File: src/rtl/fetch_queue_unit_if.sv
// Fetch stage bus bundle: instruction-memory request/response and the decode-side
// queue head handshake. The fetch unit is the master; memory/decode sit on the slave side.
interface fetch_queue_unit_if #(
    parameter int ADDR_W = 32,
    parameter int INST_W = 16
);
    logic              imem_req;
    logic [ADDR_W-1:0] imem_addr;
    logic              imem_rvalid;
    logic [INST_W-1:0] imem_rdata;
    logic              out_valid;
    logic [INST_W-1:0] out_inst;
    logic [ADDR_W-1:0] out_pc;
    logic              out_ready;

    modport master (
        output imem_req, imem_addr, out_valid, out_inst, out_pc,
        input  imem_rvalid, imem_rdata, out_ready
    );

    modport slave (
        input  imem_req, imem_addr, out_valid, out_inst, out_pc,
        output imem_rvalid, imem_rdata, out_ready
    );
endinterface

File: src/rtl/fetch_queue_unit.sv
// Instruction fetch stage: single outstanding imem read feeding a DEPTH-entry queue,
// with branch/interrupt redirects. Optional perf counters under FETCH_PERF_CNT_EN.
//
//   state | meaning
//   IDLE  | no request outstanding; issue when queue has room and no redirect
//   WAIT  | request outstanding; response is pushed with its fetch PC
//   DROP  | request outstanding after a redirect; response will be discarded
module fetch_queue_unit #(
    parameter int              ADDR_W    = 32,
    parameter int              INST_W    = 16,
    parameter int              BR_W      = 16,
    parameter int              DEPTH     = 4,
    parameter logic [ADDR_W-1:0] RESET_VEC = ADDR_W'(50),
    parameter logic [ADDR_W-1:0] INT_VEC   = '0
) (
    input  logic                   clk,
    input  logic                   reset,
    fetch_queue_unit_if.master     bus,
    input  logic                   branch_i,
    input  logic [BR_W-1:0]        branch_addr_i,
    input  logic                   int_req_i,
    output logic [ADDR_W-1:0]      epc_o,
    output logic [$clog2(DEPTH):0] q_count_o
`ifdef FETCH_PERF_CNT_EN
    ,
    output logic [31:0]            perf_fetched_o,
    output logic [31:0]            perf_stall_o
`endif
);
    localparam int PW = $clog2(DEPTH);
    localparam int CW = PW + 1;

    typedef enum logic [1:0] {IDLE, WAIT, DROP} state_t;

    state_t            state_q;
    logic [ADDR_W-1:0] fpc_q, fpc_d;
    logic [ADDR_W-1:0] addr_q;
    logic [ADDR_W-1:0] epc_q;
    logic              req_q;
    logic [CW-1:0]     count_q, count_d;
    logic [PW-1:0]     wr_q, rd_q;
    logic [ADDR_W-1:0] pc_mem_q   [DEPTH];
    logic [INST_W-1:0] inst_mem_q [DEPTH];

    logic              redirect, push, pop, out_valid;
    logic [ADDR_W-1:0] br_tgt;

    assign redirect  = int_req_i | branch_i;
    assign out_valid = (count_q != '0);
    assign push      = (state_q == WAIT) && bus.imem_rvalid && !redirect;
    assign pop       = out_valid && bus.out_ready && !redirect;
    assign br_tgt    = ADDR_W'($signed(branch_addr_i));

    always_comb begin
        fpc_d = fpc_q;
        if (int_req_i)     fpc_d = INT_VEC;
        else if (branch_i) fpc_d = br_tgt;
        else if (push)     fpc_d = fpc_q + 1'b1;

        count_d = count_q;
        if (redirect)           count_d = '0;
        else if (push && !pop)  count_d = count_q + 1'b1;
        else if (pop && !push)  count_d = count_q - 1'b1;
    end

    always_ff @(posedge clk) begin
        if (reset) begin
            state_q <= IDLE;
            fpc_q   <= RESET_VEC;
            addr_q  <= '0;
            epc_q   <= '0;
            req_q   <= 1'b0;
            count_q <= '0;
            wr_q    <= '0;
            rd_q    <= '0;
        end else begin
            fpc_q   <= fpc_d;
            count_q <= count_d;
            if (int_req_i)
                epc_q <= out_valid ? pc_mem_q[rd_q] : fpc_q;

            if (redirect) begin
                wr_q <= '0;
                rd_q <= '0;
            end else begin
                if (push) wr_q <= wr_q + 1'b1;
                if (pop)  rd_q <= rd_q + 1'b1;
            end

            // A redirect never aborts the bus transaction; it only poisons the response.
            case (state_q)
                IDLE: begin
                    if (!redirect && (count_q < CW'(DEPTH))) begin
                        req_q   <= 1'b1;
                        addr_q  <= fpc_q;
                        state_q <= WAIT;
                    end
                end
                WAIT: begin
                    if (bus.imem_rvalid) begin
                        req_q   <= 1'b0;
                        state_q <= IDLE;
                    end else if (redirect) begin
                        state_q <= DROP;
                    end
                end
                DROP: begin
                    if (bus.imem_rvalid) begin
                        req_q   <= 1'b0;
                        state_q <= IDLE;
                    end
                end
                default: begin
                    req_q   <= 1'b0;
                    state_q <= IDLE;
                end
            endcase
        end
    end

    always_ff @(posedge clk) begin
        if (push) begin
            pc_mem_q[wr_q]   <= fpc_q;
            inst_mem_q[wr_q] <= bus.imem_rdata;
        end
    end

    assign bus.imem_req  = req_q;
    assign bus.imem_addr = addr_q;
    assign bus.out_valid = out_valid;
    assign bus.out_inst  = inst_mem_q[rd_q];
    assign bus.out_pc    = pc_mem_q[rd_q];
    assign epc_o         = epc_q;
    assign q_count_o     = count_q;

`ifdef FETCH_PERF_CNT_EN
    logic [31:0] perf_fetched_q, perf_stall_q;

    always_ff @(posedge clk) begin
        if (reset) begin
            perf_fetched_q <= '0;
            perf_stall_q   <= '0;
        end else begin
            if (pop && !(&perf_fetched_q))
                perf_fetched_q <= perf_fetched_q + 1'b1;
            if (out_valid && !bus.out_ready && !(&perf_stall_q))
                perf_stall_q <= perf_stall_q + 1'b1;
        end
    end

    assign perf_fetched_o = perf_fetched_q;
    assign perf_stall_o   = perf_stall_q;
`endif
endmodule

File: src/flat_wrapper.sv
// flat-port wrapper written by rule: the top's interface ports become plain ports
module fetch_queue_unit_flat 
#(
    parameter int              ADDR_W    = 32,
    parameter int              INST_W    = 16,
    parameter int              BR_W      = 16,
    parameter int              DEPTH     = 4,
    parameter logic [ADDR_W-1:0] RESET_VEC = ADDR_W'(50),
    parameter logic [ADDR_W-1:0] INT_VEC   = '0
)
  (clk, reset, branch_i, branch_addr_i, int_req_i, epc_o, q_count_o, bus_imem_req, bus_imem_addr, bus_out_valid, bus_out_inst, bus_out_pc, bus_imem_rvalid, bus_imem_rdata, bus_out_ready);
  fetch_queue_unit_if #(.ADDR_W(ADDR_W), .INST_W(INST_W)) bus_i ();
  input  logic clk;
  input  logic reset;
  input  logic branch_i;
  input  logic [BR_W-1:0] branch_addr_i;
  input  logic int_req_i;
  output logic [ADDR_W-1:0] epc_o;
  output logic [$clog2(DEPTH):0] q_count_o;
  output wire logic [$bits(bus_i.imem_req)-1:0] bus_imem_req;
  output wire logic [$bits(bus_i.imem_addr)-1:0] bus_imem_addr;
  output wire logic [$bits(bus_i.out_valid)-1:0] bus_out_valid;
  output wire logic [$bits(bus_i.out_inst)-1:0] bus_out_inst;
  output wire logic [$bits(bus_i.out_pc)-1:0] bus_out_pc;
  input wire logic [$bits(bus_i.imem_rvalid)-1:0] bus_imem_rvalid;
  input wire logic [$bits(bus_i.imem_rdata)-1:0] bus_imem_rdata;
  input wire logic [$bits(bus_i.out_ready)-1:0] bus_out_ready;
  assign bus_imem_req = bus_i.imem_req;
  assign bus_imem_addr = bus_i.imem_addr;
  assign bus_out_valid = bus_i.out_valid;
  assign bus_out_inst = bus_i.out_inst;
  assign bus_out_pc = bus_i.out_pc;
  assign bus_i.imem_rvalid = bus_imem_rvalid;
  assign bus_i.imem_rdata = bus_imem_rdata;
  assign bus_i.out_ready = bus_out_ready;
  fetch_queue_unit #(.ADDR_W(ADDR_W), .INST_W(INST_W), .BR_W(BR_W), .DEPTH(DEPTH), .RESET_VEC(RESET_VEC), .INT_VEC(INT_VEC)) u_core (.clk(clk), .reset(reset), .bus(bus_i), .branch_i(branch_i), .branch_addr_i(branch_addr_i), .int_req_i(int_req_i), .epc_o(epc_o), .q_count_o(q_count_o));
endmodule
File: config.mk
export PLATFORM = ihp-sg13g2
export DESIGN_NAME = fetch_queue_unit_flat
export DESIGN_NICKNAME = d
export VERILOG_FILES = /design/src/rtl/fetch_queue_unit_if.sv /design/src/rtl/fetch_queue_unit.sv /design/src/flat_wrapper.sv
export SDC_FILE = /design/constraint.sdc
export NUM_CORES = 1
export LEC_CHECK = 0
export BUFFER_PORTS_ARGS = -buffer_cell sg13g2_buf_2
export CORE_ASPECT_RATIO = 0.7
export CORE_MARGIN = 20
export CORE_UTILIZATION = 40
export DETAILED_ROUTE_END_ITERATION = 10
export GPL_TIMING_DRIVEN = 0
export PLACE_DENSITY = 0.68
export SYNTH_ARGS = -nofsm -noshare
export SYNTH_HDL_FRONTEND = slang
export SYNTH_SLANG_ARGS = --single-unit
File: constraint.sdc
create_clock -name clk -period 1.8 [get_ports clk]
set_clock_uncertainty 0.15 [all_clocks]
set_input_delay 0 -clock clk [delete_from_list [all_inputs] [get_ports clk]]
set_output_delay 0 -clock clk [all_outputs]
set_load 0.02 [all_outputs]
; ---- Yosys cells after proc, flatten, opt, wreduce, memory -nomap -nowiden
; Memory sizes are Yosys's and may differ from the RTL's. A register that Yosys moved wholly into a read port is not among the register bits.
; Index checks and enable logic that the tools add are counted.
[word_totals]
ff_bits = 106
latchBits = 0
mem_bits_rw = 192
mem_bits_ro = 0
out_inout_bits = 117
n_memories = 2
[mem_list]
columns = memory, depth, word_bits, rd, rd_clocked_by_memory_dff, wr, line
row1 = u_core.pc_mem_q, 4, 32, 1, 1, 1, fetch_queue_unit.sv:42  ; logic [ADDR_W-1:0] pc_mem_q [DEPTH];
row2 = u_core.inst_mem_q, 4, 16, 1, 1, 1, fetch_queue_unit.sv:43  ; logic [INST_W-1:0] inst_mem_q [DEPTH];
[op_classes]
addsub = 5
multipliers = 0
div_mod_pow = 0
magnitude_cmp = 1
n_eq_ne = 6
n_shift = 0
muxes = 20
bitwise_logic = 1
n_reduce_logical = 21
[op_table]
columns = cell, n
row1 = two-way mux 32 bit, 3
row2 = "adder 32 x 1 -> 32 bit, second input constant", 1
row3 = two-way mux 2 bit, 8
row4 = logical AND 1 bit, 7
row5 = two-way mux 3 bit, 2
row6 = two-way mux 6 bit, 1
row7 = one-hot mux 2 bit (3 select lines), 1
row8 = nonzero test 3 bit, 2
row9 = OR reduction 2 bit, 3
row10 = "adder 2 x 1 -> 2 bit, second input constant", 2
row11 = two-way mux 1 bit, 4
row12 = "!= test 2 x 1 -> 1 bit, second input constant", 2
row13 = AND reduction 2 bit, 2
row14 = nonzero test 2 bit, 2
row15 = "adder 3 x 1 -> 3 bit, second input constant", 1
row16 = logical NOT 1 bit, 3
row17 = "less-than comparator 3 bit, second input constant", 1
row18 = "!= test 3 x 2 -> 1 bit, second input constant", 1
row19 = AND reduction 3 bit, 1
row20 = "subtractor 3 x 1 -> 3 bit, second input constant", 1
row21 = "== test 2 x 1 -> 1 bit, second input constant", 1
row22 = "== test 2 bit, second input constant", 1
row23 = logical NOT 2 bit, 1
row24 = "!= test 2 bit, second input constant", 1
row25 = 2 further kinds, 2

; ---- Logic depth before layout (Yosys ltp)
; Gate-level depths: netlist (run 1).
[depth]
ltp_word = 7
mapped_depth = 9

; ---- Least setup slack after synthesis (run 1)
; No wires, ideal clock.
[synth_path]
kind = reg2reg
from = register u_core.fpc_q[14]
to = register u_core.fpc_q[25]
arrival_time_ns = 1.145
slack_ns = 0.367
stages_incl_launch_ff = 8
n_path_buf = 2
period_less_slack_ns = 1.433
cell_sequence = dfrbpq_1 buf_16 nand4_1 nor4_2 buf_8 and3_2 nand3_1 a221oi_1
[synth_via]
elab_chain_len = 3
[synth_rtl]
columns = item, line
row1 = "start, declared", fetch_queue_unit.sv:36  ; logic [ADDR_W-1:0] fpc_q, fpc_d;
row2 = "start signal, assigned", fetch_queue_unit.sv:77  ; fpc_q <= fpc_d;
row3 = adder 32 x 1 -> 32 bit, fetch_queue_unit.sv:58  ; else if (push) fpc_d = fpc_q + 1'b1;
row4 = two-way mux 32 bit, fetch_queue_unit.sv:58
row5 = two-way mux 32 bit, fetch_queue_unit.sv:57  ; else if (branch_i) fpc_d = br_tgt;
; Every way passes these cells. The select of a mux whose other input is x is not followed.
; A chain may end at the register's enable or synchronous reset.

; ---- Worst setup path after layout (run 1)
[layout_path]
from = register u_core.fpc_q[4]
to = register u_core.fpc_q[23]
; The elaborated chain is that of the path after synthesis.

==> summary.txt, run 1 <==
Synth
  – Yosys reg bits: 300
  – Mux cell area share after synthesis: 22.5%
  – Number of synthesis warnings: 1
  – Seq/Total Area, Yosys: 56.8%
  – Synth cell types: 38
  – Fraction of the mapped netlist area in compound gates: 4.70%
  – Simple-gate area share of the yosys netlist: 8.78%
  – Synth area leader: dfrbpq_1
  – Mapped Cells: 1114
  – Synth area leaders: dfrbpq_1 57%, mux2_1 15%, mux4_1 7.1%
  – Top_reg_cell synth: dfrbpq_1
  – Area share of the largest cell type after synthesis: 56.8%
  – Mapped cell area: 25900 um^2
  – Post-synthesis xor/xnor area fraction: 1.57%
  – Post-synthesis area per instance: 23.2 um^2
  – Main combinational cell family by area after synthesis: multiplexers

Drt
  – DR WL Metal4: 786 um
  – Routed length on Metal3: 28.4 mm
  – Vias per cell: 5.57
  – Residual DRC: 0
  – ANT nets after route: 0
  – Wire per inst: 33.0 um
  – DR pass1 iterations: 4
  – DRT Wirelength: 57.8 mm
  – First DRT Iteration DRCs: 405
  – WL Metal2: 28.5 mm
  – Total number of vias: 9760

Pwr
  – Internal: 13600 uW
  – Net Switching: 2600 uW
  – Power per cell area: 488 nW/um^2
  – Leak Pwr: 2.10 uW
  – Max VDD drop: 13300 uV
  – Flop pwr share: 57.4%
  – Clock network fraction of total power: 37.0%
  – Sw Share: 16.0%
  – Combinational power share: 5.6%

Cells and area
  – # nets final: 1788
  – Seq. cell area: 14700 um^2
  – Share of cells above drive strength 1: 19.0%
  – Area of the multi-input gates: 9720 um^2
  – Final Util: 52.8%
  – Filler Cells Inserted: 3309
  – Most frequent cells in the layout: 300 x dfrbpq_1, 300 x tiehi, 218 x mux2_1, 201 x buf_2, 100 x buf_1
  – Diode count: 0
  – Area growth from synthesis to layout: 28.7%

Worst setup path
  – Critical Path Sink Type: register
  – Slowest cell on crit path: dfrbpq_1
  – Critical path arrival: 1740 ps
  – Crit path largest cell delay: 180 ps
  – Crit Path Class: reg2reg
  – Crit-path max FO: 8
  – CP required: 1790 ps
  – CP delay by family, top: buffers and inverters
  – WP buf/inv: 5
  – Critical path startpoint category: register
  – Crit-path cells: buf_8 > buf_2 > nand4_1 > buf_2 > buf_1 > nor4_2 > buf_1 > nand4_1 > xor2_1 > a21oi_1

Timing
  – Final Cycle Share: 97.1%
  – Worst-Margin Slew: 431 ps
  – Max-fanout violation count: 0
  – Setup Total Neg Slack: 0 ps
  – Hold Vio Cnt, Final: 0
  – Rel. slew slack: 82.8%
  – Final slew viol count: 0
  – Final Critical Period: 1750 ps
  – Final count of negative-setup-slack endpoints: 0
  – Fmax achieved: 0.572 GHz

Die
  – Initial Utilization: 41.0%
  – Die area: 87000 um^2
  – I/O Pins: 155
  – Chip width: 344 um
  – Core Region: 63100 um^2
  – Well-Tap Cells: 0
  – Die Span Y: 253 um
  – Rows: 55

CTS
  – CTS Buffer Depth: 3
  – Clock root buffer: buf_16
  – CTS tree: done
  – Num CTS Buffers: 47
  – Htree depth: 3
  – Reg clk slew, reported paths: 20 ps
  – Clock insertion delay at the later pin of the skew report: 280 ps
  – # clock sinks: 300

Outcome
  – Status: finished, final reports clean

Placed design
  – GP Congestion: 0.507
  – Port-buffer cells: 149
  – Dpl hpwl: 45.4 mm

Min path
  – Hold Crit Class: in2reg

Global routing
  – All-Layer GR Usage: 8.60%
  – Number of global-route vias before repair: 10800
  – Initial antenna violation count: 0
  – Largest net degree at the start of global routing: 9
  – Total global routing overflow: 0
  – First-pass GRT wire length: 85.0 mm

Flow run
  – Max cap viols: 0
kinds of logic (layout without fill, tap and decap cells):
| kind of cell | Yosys count | count (layout) |
|---|---|---|
| DFF | 300 | 300 |
| and+or+nand+nor | 258 | 258 |
| muxes | 268 | 268 |
| AOI/OAI and AO/OA | 131 | 131 |
| buffers and inverters | 128 | 466 |
| other | 1 | 300 |
| xor gates and xnor gates | 28 | 28 |
cells in the mapped netlist, drive strengths merged (3+ instances only):
master,count
dfrbpq,300
mux2,220
buf,115
a21oi,96
nand2,91
nor2,60
mux4,48
nor2b,34
o21ai,28
xnor2,17
nand4,14
nor3,14
inv,13
xor2,11
nor4,10
and2,8
nand3,8
or2,6
and4,4
a221oi,3
or4,3
flip-flops by register name, summed over array words and instances, names as in the netlist, named ones only:
register              count
u_core.fpc_q             32
u_core.epc_o             32
u_core.state_q            2
u_core.pc_mem_q         128
u_core.wr_q               2
u_core.q_count_o          3
u_core.rd_q               2
u_core.inst_mem_q        64
u_core.bus.imem_req       1
u_core.bus.imem_addr     32
timing repair:
item | in CTS | in global routing
hold buffers | 39 | 0
endpoints found under the hold margin | 97 | 0
gates resized for setup | 47 | 28
setup buffers | 6 | 10
endpoints found under the setup margin | 161 | 173
pin swaps | 5 | 9
stage by stage:
step / hold slack, ps / total power, uW / instance area (um^2) / instances / setup WS [ps]
3_3_place_gp: 6.06 / 10200 / 29400 / 1562 / 27.5
6_report: 43.8 / 16200 / 33300 / 1751 / 51.5
3_5_place_dp: 14.1 / 10200 / 30000 / 1646 / -585
5_1_grt: 36.2 / 16600 / 33300 / 1751 / -9.11
4_1_cts: 6.41 / 16300 / 33100 / 1741 / 0.591
2_1_floorplan: -91.4 / 9910 / 28000 / 1413 / 367
metal layers:
| metal | track usage [%] | part of all wire, % | vias up |
|---|---|---|---|
| Metal3 | 15.7 | 49 | 122 |
| Metal4 | 0.0290 | 1.4 | 2 |
| Metal5 | 0 | 0.13 | - |
| Metal1 | - | - | 5172 |
| Metal2 | 18.8 | 49 | 4464 |
worst min-delay path: cells and delay by family:
kind	cells	cell delay, ps
simple gates	2	120
mux	1	110
buf+inv	2	210
power by group through the flow:
stage	registers (uW)	clock network, uW	logic [uW]
finish	9320	6010	910
global placement	9390	0	809
CTS	9320	6050	909
floorplan	9390	0	516
global route	9330	6290	995
detailed placement	9390	0	848
final timing paths:
path              slack (ps)                      end                     from  depth (start not counted)
setup / recovery          50         u_core.fpc_q[23]          u_core.fpc_q[4]                         10
hold / removal            40         u_core.fpc_q[24]                 branch_i                          5
setup reg to reg          50         u_core.fpc_q[23]          u_core.fpc_q[4]                         10
hold reg to reg          150  u_core.bus.imem_addr[4]  u_core.bus.imem_addr[4]                          2
final cells by class:
cell class,instances,area share [%]
clock inverter,1,0.0327
clock buffer,49,6.68
tie,300,6.54
inverter,13,0.218
timing repair buffer,288,8.95
multi-input combinational,685,29.2
buffer,115,4.25
sequential,300,44.1
No activity file was read; power rests on OpenSTA's default activity.
==> inputs of run 2 (changes only) <==
--- a/config.mk
+++ b/config.mk
@@ -5,13 +5,15 @@
 export SDC_FILE = /design/constraint.sdc
 export NUM_CORES = 1
 export LEC_CHECK = 0
+export ABC_AREA = 1
 export BUFFER_PORTS_ARGS = -buffer_cell sg13g2_buf_2
 export CORE_ASPECT_RATIO = 0.7
 export CORE_MARGIN = 20
 export CORE_UTILIZATION = 40
+export CTS_BUF_LIST = sg13g2_buf_16
 export DETAILED_ROUTE_END_ITERATION = 10
 export GPL_TIMING_DRIVEN = 0
-export PLACE_DENSITY = 0.68
+export PLACE_DENSITY = 0.63
 export SYNTH_ARGS = -nofsm -noshare
 export SYNTH_HDL_FRONTEND = slang
 export SYNTH_SLANG_ARGS = --single-unit
==> run 2 against run 1 <==
Compared with the run above: the run now ends with setup timing unresolved; non-clock buffer count rose by 73; critical path depth rose by 7; utilization rose by 2.2 points; register-to-register slack got worse by 610 ps; largest cell class unchanged.
==> summary.txt, run 2 <==
Pwr
  – Clock network fraction of total power: 36.7%
  – Combinational power share: 5.8%
  – Leak Pwr: 1.90 uW
  – Power per cell area: 489 nW/um^2
  – Total Power: 16400 uW
  – Flop pwr share: 57.5%
  – Internal: 13600 uW
  – Net Switching: 2750 uW
  – Sw Share: 16.8%
  – Max VDD drop: 17200 uV

Cells and area
  – Diode count: 0
  – # nets final: 2298
  – Biggest register: u_core.pc_mem_q
  – Finished Layout Cells: 2261
  – Largest register FFs: 128
  – Biggest regs: u_core.pc_mem_q x128, u_core.inst_mem_q x64
  – Commonest non-fill, non-tap cell in the layout: nand2_1
  – Area growth from synthesis to layout: 33.4%
  – Most frequent cells in the layout: 308 x nand2_1, 300 x tiehi, 292 x dfrbpq_1, 276 x a21oi_1, 234 x o21ai_1
  – Final Util: 55.0%
  – Share of cells above drive strength 1: 14.8%

CTS
  – CTS tree: done
  – # clock sinks: 300
  – Htree depth: 3
  – Clock insertion delay at the later pin of the skew report: 270 ps
  – Reg clk slew, reported paths: 30 ps
  – CTS Buffer Depth: 3
  – Num CTS Buffers: 47
  – Clock root buffer: buf_16

Placed design
  – Dpl hpwl: 52.2 mm
  – Port-buffer cells: 154
  – GP Congestion: 0.538
  – Placed insts: 2126

Global routing
  – Total global routing overflow: 0
  – Initial antenna violation count: 0
  – Largest net degree at the start of global routing: 9
  – First-pass GRT wire length: 99.0 mm
  – All-Layer GR Usage: 10.1%
  – Number of global-route vias before repair: 13500

Min path
  – Hold Crit Class: in2reg
  – Hold Crit Depth: 5

Worst setup path
  – Slowest cell on crit path: dfrbpq_2
  – Flop-to-flop setup slack: -550 ps
  – Critical path arrival: 2340 ps
  – CP dominant cell by count: nor3_2
  – Crit Path Class: reg2reg
  – Critical Path Sink Type: register
  – CP required: 1790 ps
  – Crit-path cells: inv_8 > nor3_2 > nand4_1 > nor3_2 > nand4_1 > buf_4 > nor3_2 > nand4_1 > nor3_2 > nand4_1 > buf_4 > nor3_2 > nand3_1 > nand2_1 > nand2_1 > nand2_2 > a21oi_2
  – Crit-path max FO: 6
  – Critical path startpoint category: register
  – Crit path largest cell delay: 210 ps
  – Reg2Reg Depth: 17

Timing
  – Hold WS: 54.3 ps
  – Final slew viol count: 0
  – Final Cycle Share: 131%
  – Fmax achieved: 0.425 GHz
  – Final Critical Period: 2350 ps
  – Hold Vio Cnt, Final: 0
  – Rel. slew slack: 88.4%
  – Final worst-path setup slack: -555 ps
  – Max-fanout violation count: 0
  – RSZ-0062 raised after global routing: yes
  – Final count of negative-setup-slack endpoints: 18
  – Worst-Margin Slew: 292 ps

Drt
  – WL Metal2: 31.5 mm
  – DRT Wirelength: 67.2 mm
  – Wire per inst: 29.7 um
  – Total number of vias: 13000
  – DR WL Metal4: 2.21 mm
  – Vias per cell: 5.74
  – Residual DRC: 0
  – ANT nets after route: 0
  – First DRT Iteration DRCs: 688
  – DR pass1 iterations: 5
  – Routed length on Metal3: 33.4 mm

Synth
  – Synth cell types: 27
  – Top-count cell post-synth: nand2_1
  – Synth area leader: dfrbpq_1
  – Seq/Total Area, Yosys: 58.5%
  – Synth area leaders: dfrbpq_1 58%, a21oi_1 10%, nand2_1 9.1%
  – Yosys reg bits: 300
  – Mapped Cells: 1560
  – Post-synth top cells: 316 x nand2_1, 300 x dfrbpq_1, 278 x a21oi_1, 234 x o21ai_1, 121 x buf_1
  – Area share of the largest cell type after synthesis: 58.5%
  – Top_reg_cell synth: dfrbpq_1
  – Number of synthesis warnings: 1
  – Post-synthesis area per instance: 16.1 um^2
  – Mapped cell area: 25100 um^2

Die
  – I/O Pins: 155
  – Die Span Y: 250 um
  – Die area: 84800 um^2
  – Chip width: 340 um
  – Core Region: 61000 um^2
  – Initial Utilization: 41.2%
  – Rows: 54
  – Well-Tap Cells: 0

Flow run
  – Max cap viols: 0

Outcome
  – Status: complete, but fails checks
  – Failing checks: setup timing
## run 2: cell count changes in the layout (fill, tap and decap cells not counted), moves of 16 or more
cell     previous run  this run
buf_1             100       190
inv_1              12        98
buf_2             201       185
a22oi_1             2        52
nand2_1            89       308
mux4_1             48         0
mux2_1            218         0
o21ai_1            28       234
a21oi_1            96       276
nor2b_1            34         2
## run 2: final timing paths
kind,to,startpoint
worst max-delay path,u_core.fpc_q[31],u_core.fpc_q[2]
worst max register to register,u_core.fpc_q[31],u_core.fpc_q[2]
worst min register to register,u_core.bus.imem_addr[3],u_core.bus.imem_addr[3]
worst min-delay path,u_core.fpc_q[4],int_req_i
## run 2: power groups by stage
stage,sequential [uW],clock [uW],combinational (uW)
floorplan,9500,0,466
global placement,9480,0,835
detailed placement,9490,0,874
CTS,9420,6060,943
global route,9430,6310,1060
finish,9420,6020,958
## run 2: kinds of logic after synthesis
logic type      count (synthesis)  synth area share, %
other cells                     1               0.0289
simple gates                  439                 13.4
xor+xnor                        4                0.231
compound gates                585                 21.9
buf+inv                       231                 6.01
flops                         300                 58.5
## run 2: metrics by stage
step	area, um^2	worst slack, ps	setup TNS [ps]
after floorplan	27300	-396	-3360
after global placement	28700	-784	-90130
after detailed placement	29500	-1040	-149050
after CTS	33000	-619	-7020
after global routing	33500	-717	-9280
final	33500	-555	-6250
## run 2: critical path: cells and delay by family, from the launching register on
kind | cells | cell delay [ps]
AO/OA/AOI/OAI | 1 | 50
buffers and inverters | 3 | 250
flip-flops | 1 | 210
AND/OR/NAND/NOR | 13 | 1560
## run 2: final cells by class
type / count / area (um^2)
sequential: 300 / 14700
fill: 3447 / 27500
clock buffer: 49 / 2220
timing repair buffer: 357 / 3790
tie: 300 / 2180
multi-input combinational: 1028 / 9000
clock inverter: 1 / 10.9
inverter: 107 / 617
buffer: 119 / 1020
## run 2: timing repair
item / 4_1_cts / 5_1_grt
setup buffers: 31 / 26
pin swaps: 19 / 20
hold buffers: 43 / 0
resized for setup: 116 / 73
endpoints found under the setup margin: 301 / 189
endpoints found under the hold margin: 92 / 0
## run 2: routing by layer
metal / share of wire [%] / vias up / GRT usage (%)
Metal1: - / 6623 / -
Metal2: 47 / 5996 / 22.4
Metal5: 0.016 / - / 0
Metal3: 50 / 347 / 18.4
Metal4: 3.3 / 4 / 0.188
==> inputs of run 3 (changes only) <==
==> constraint.sdc (replaced) <==
create_clock -name clk -period 2.71 [get_ports clk]
set_clock_uncertainty 0.15 [all_clocks]
set_input_delay 0 -clock clk [delete_from_list [all_inputs] [get_ports clk]]
set_output_delay 0 -clock clk [all_outputs]
set_load 0.02 [all_outputs]
==> run 3 against run 2 <==
Compared with the run above: the flow now finishes without violations; die area unchanged; worst setup slack better by 660 ps; power down 34%; utilization down 1.5 points; global-route usage down 0.12 points; register-to-register slack better by 660 ps; fmax down 9.5%; cell area down 2.8%; clock power down 34%; critical path depth unchanged; first-iteration DRC count down 9.2%; critical endpoint unchanged; largest cell class unchanged; largest power group unchanged; highest routed layer unchanged.
==> summary.txt, run 3 (synthesized netlist as in run 2, its figures left out) <==
Die
  – Die area: 84800 um^2
  – I/O Pins: 155
  – Core Region: 61000 um^2
  – Initial Utilization: 41.2%
  – Rows: 54
  – Well-Tap Cells: 0
  – Die Span Y: 250 um
  – Chip width: 340 um

Pwr
  – Combinational power share: 5.7%
  – Max VDD drop: 15600 uV
  – Sw Share: 16.8%
  – Internal: 9050 uW
  – Net Switching: 1820 uW
  – Flop pwr share: 57.5%
  – Power per cell area: 334 nW/um^2
  – Leak Pwr: 1.94 uW
  – Clock network fraction of total power: 36.8%
  – Total Power: 10900 uW

Global routing
  – Largest net degree at the start of global routing: 9
  – First-pass GRT wire length: 97.9 mm
  – Number of global-route vias before repair: 13200
  – All-Layer GR Usage: 10.0%
  – Initial antenna violation count: 0
  – Total global routing overflow: 0

Worst setup path
  – CP dominant cell by count: nor3_2
  – WP buf/inv: 2
  – Critical path startpoint category: register
  – Crit-path max FO: 6
  – Critical path depth: 17
  – Last element of the critical path: u_core.fpc_q[31]
  – Flop-to-flop setup slack: 110 ps
  – CP delay by family, top: simple AND/OR/NAND/NOR gates
  – Crit Path Class: reg2reg
  – Slowest cell on crit path: nand4_1
  – RR Startpoint: u_core.fpc_q[1]
  – Reg-to-reg endpoint: u_core.fpc_q[31]
  – CP required: 2700 ps
  – CP startpoint: u_core.fpc_q[1]
  – Crit-path cells: nand2_2 > nor3_2 > nand4_1 > nor3_2 > nand4_1 > buf_4 > nor3_2 > nand4_1 > nor3_2 > nand4_1 > buf_4 > nor3_2 > nand3_1 > nand2_1 > nand2_1 > nand2_1 > a21oi_1
  – Crit path largest cell delay: 220 ps
  – Reg2Reg Depth: 17
  – Critical path arrival: 2590 ps
  – Critical Path Sink Type: register

Drt
  – First DRT Iteration DRCs: 625
  – DRT Wirelength: 65.8 mm
  – Total number of vias: 12700
  – Residual DRC: 0
  – Wire per inst: 29.4 um
  – Vias per cell: 5.66
  – ANT nets after route: 0
  – DR pass1 iterations: 5

Timing
  – Final Critical Period: 2600 ps
  – Hold Vio Cnt, Final: 0
  – RSZ-0062 raised after global routing: yes
  – Fmax achieved: 0.384 GHz
  – Worst-Margin Slew: 278 ps
  – Final count of negative-setup-slack endpoints: 0
  – Final Cycle Share: 96.0%
  – Final slew viol count: 0
  – Max-fanout violation count: 0
  – Setup Total Neg Slack: 0 ps
  – Rel. slew slack: 88.9%

Placed design
  – GP Congestion: 0.541
  – Port-buffer cells: 154
  – Dpl hpwl: 51.9 mm

CTS
  – Clock insertion delay at the later pin of the skew report: 270 ps
  – CTS Buffer Depth: 3
  – Reg clk slew, reported paths: 30 ps
  – # clock sinks: 300
  – Num CTS Buffers: 47
  – Htree depth: 3
  – Clock root buffer: buf_16
  – CTS tree: done

Min path
  – Hold Crit Class: in2reg

Cells and area
  – Most frequent cells in the layout: 315 x nand2_1, 300 x tiehi, 296 x dfrbpq_1, 278 x a21oi_1, 246 x buf_1
  – # nets final: 2273
  – Diode count: 0
  – Biggest register: u_core.pc_mem_q
  – Largest register FFs: 128
  – Share of cells above drive strength 1: 10.1%
  – Biggest regs: u_core.pc_mem_q x128, u_core.inst_mem_q x64
  – Area growth from synthesis to layout: 29.8%
  – Commonest non-fill, non-tap cell in the layout: nand2_1

Outcome
  – Status: finished, final reports clean

Flow run
  – Max cap viols: 0
[run 3: how the worst min path moves through the flow]
stage / startpoint / endpoint / slack, ps / depth (start not counted)
final: int_req_i / u_core.fpc_q[4] / 50 / 5
after global routing: int_req_i / u_core.fpc_q[4] / 70 / 5
after CTS: int_req_i / u_core.fpc_q[4] / 10 / 5
after detailed placement: bus_imem_rdata[10] / u_core.inst_mem_q[3][10] / 80 / 3
after global placement: bus_imem_rdata[10] / u_core.inst_mem_q[3][10] / 80 / 3
after floorplan: bus_imem_rdata[0] / u_core.inst_mem_q[3][0] / -7 / 2
[run 3: area by class of cell]
| cell class | count | area [um^2] |
|---|---|---|
| repair buffers | 327 | 3060 |
| flip-flops and latches | 300 | 14700 |
| clock buffers | 49 | 2220 |
| plain buffers | 124 | 922 |
| clock inverters | 1 | 10.9 |
| multi-input cells | 1028 | 8930 |
| tie cells | 300 | 2180 |
| fillers | 3519 | 28400 |
| inverters | 107 | 595 |
[run 3: layer usage]
metal / vias up / part of all wire (%) / global-route usage, % / wire length (um)
Metal1: 6569 / - / - / -
Metal2: 5821 / 47 / 22.1 / 31100
Metal3: 261 / 50 / 18.2 / 32800
Metal4: 12 / 2.6 / 0.0305 / 1720
Metal5: - / 0.29 / 0.108 / 192
[run 3: metrics by stage]
step	setup WS (ps)	hold WS (ps)	area, um^2	utilization [%]	instances
2_1_floorplan	510	-7.43	27300	-	1859
3_5_place_dp	-141	80.5	29500	48.4	2126
3_3_place_gp	68.1	78.6	28700	47.0	2013
4_1_cts	6.29	10.7	32500	53.2	2220
5_1_grt	-59.5	65.9	32600	53.4	2236
6_report	108	52.5	32600	53.4	2236
[run 3: power by group through the flow]
stage | clock (uW) | combinational (uW) | sequential, uW
after CTS | 4020 | 621 | 6250
after global routing | 4190 | 697 | 6260
after global placement | 0 | 554 | 6300
final | 4000 | 625 | 6250
after floorplan | 0 | 309 | 6310
after detailed placement | 0 | 579 | 6300
[run 3: worst reg2reg max path, delay by kind of cell, from the launching register on]
kind | cells | stage delay, ps
AND/OR/NAND/NOR | 14 | 1840
AO/OA/AOI/OAI | 1 | 60
flip-flops | 1 | 200
buffers and inverters | 2 | 220
[run 3: timing repair]
action,in CTS,in global routing
endpoints found under the hold margin,98,0
resized for setup,0,11
setup buffers,0,16
hold buffers,44,0
endpoints found under the setup margin,0,68
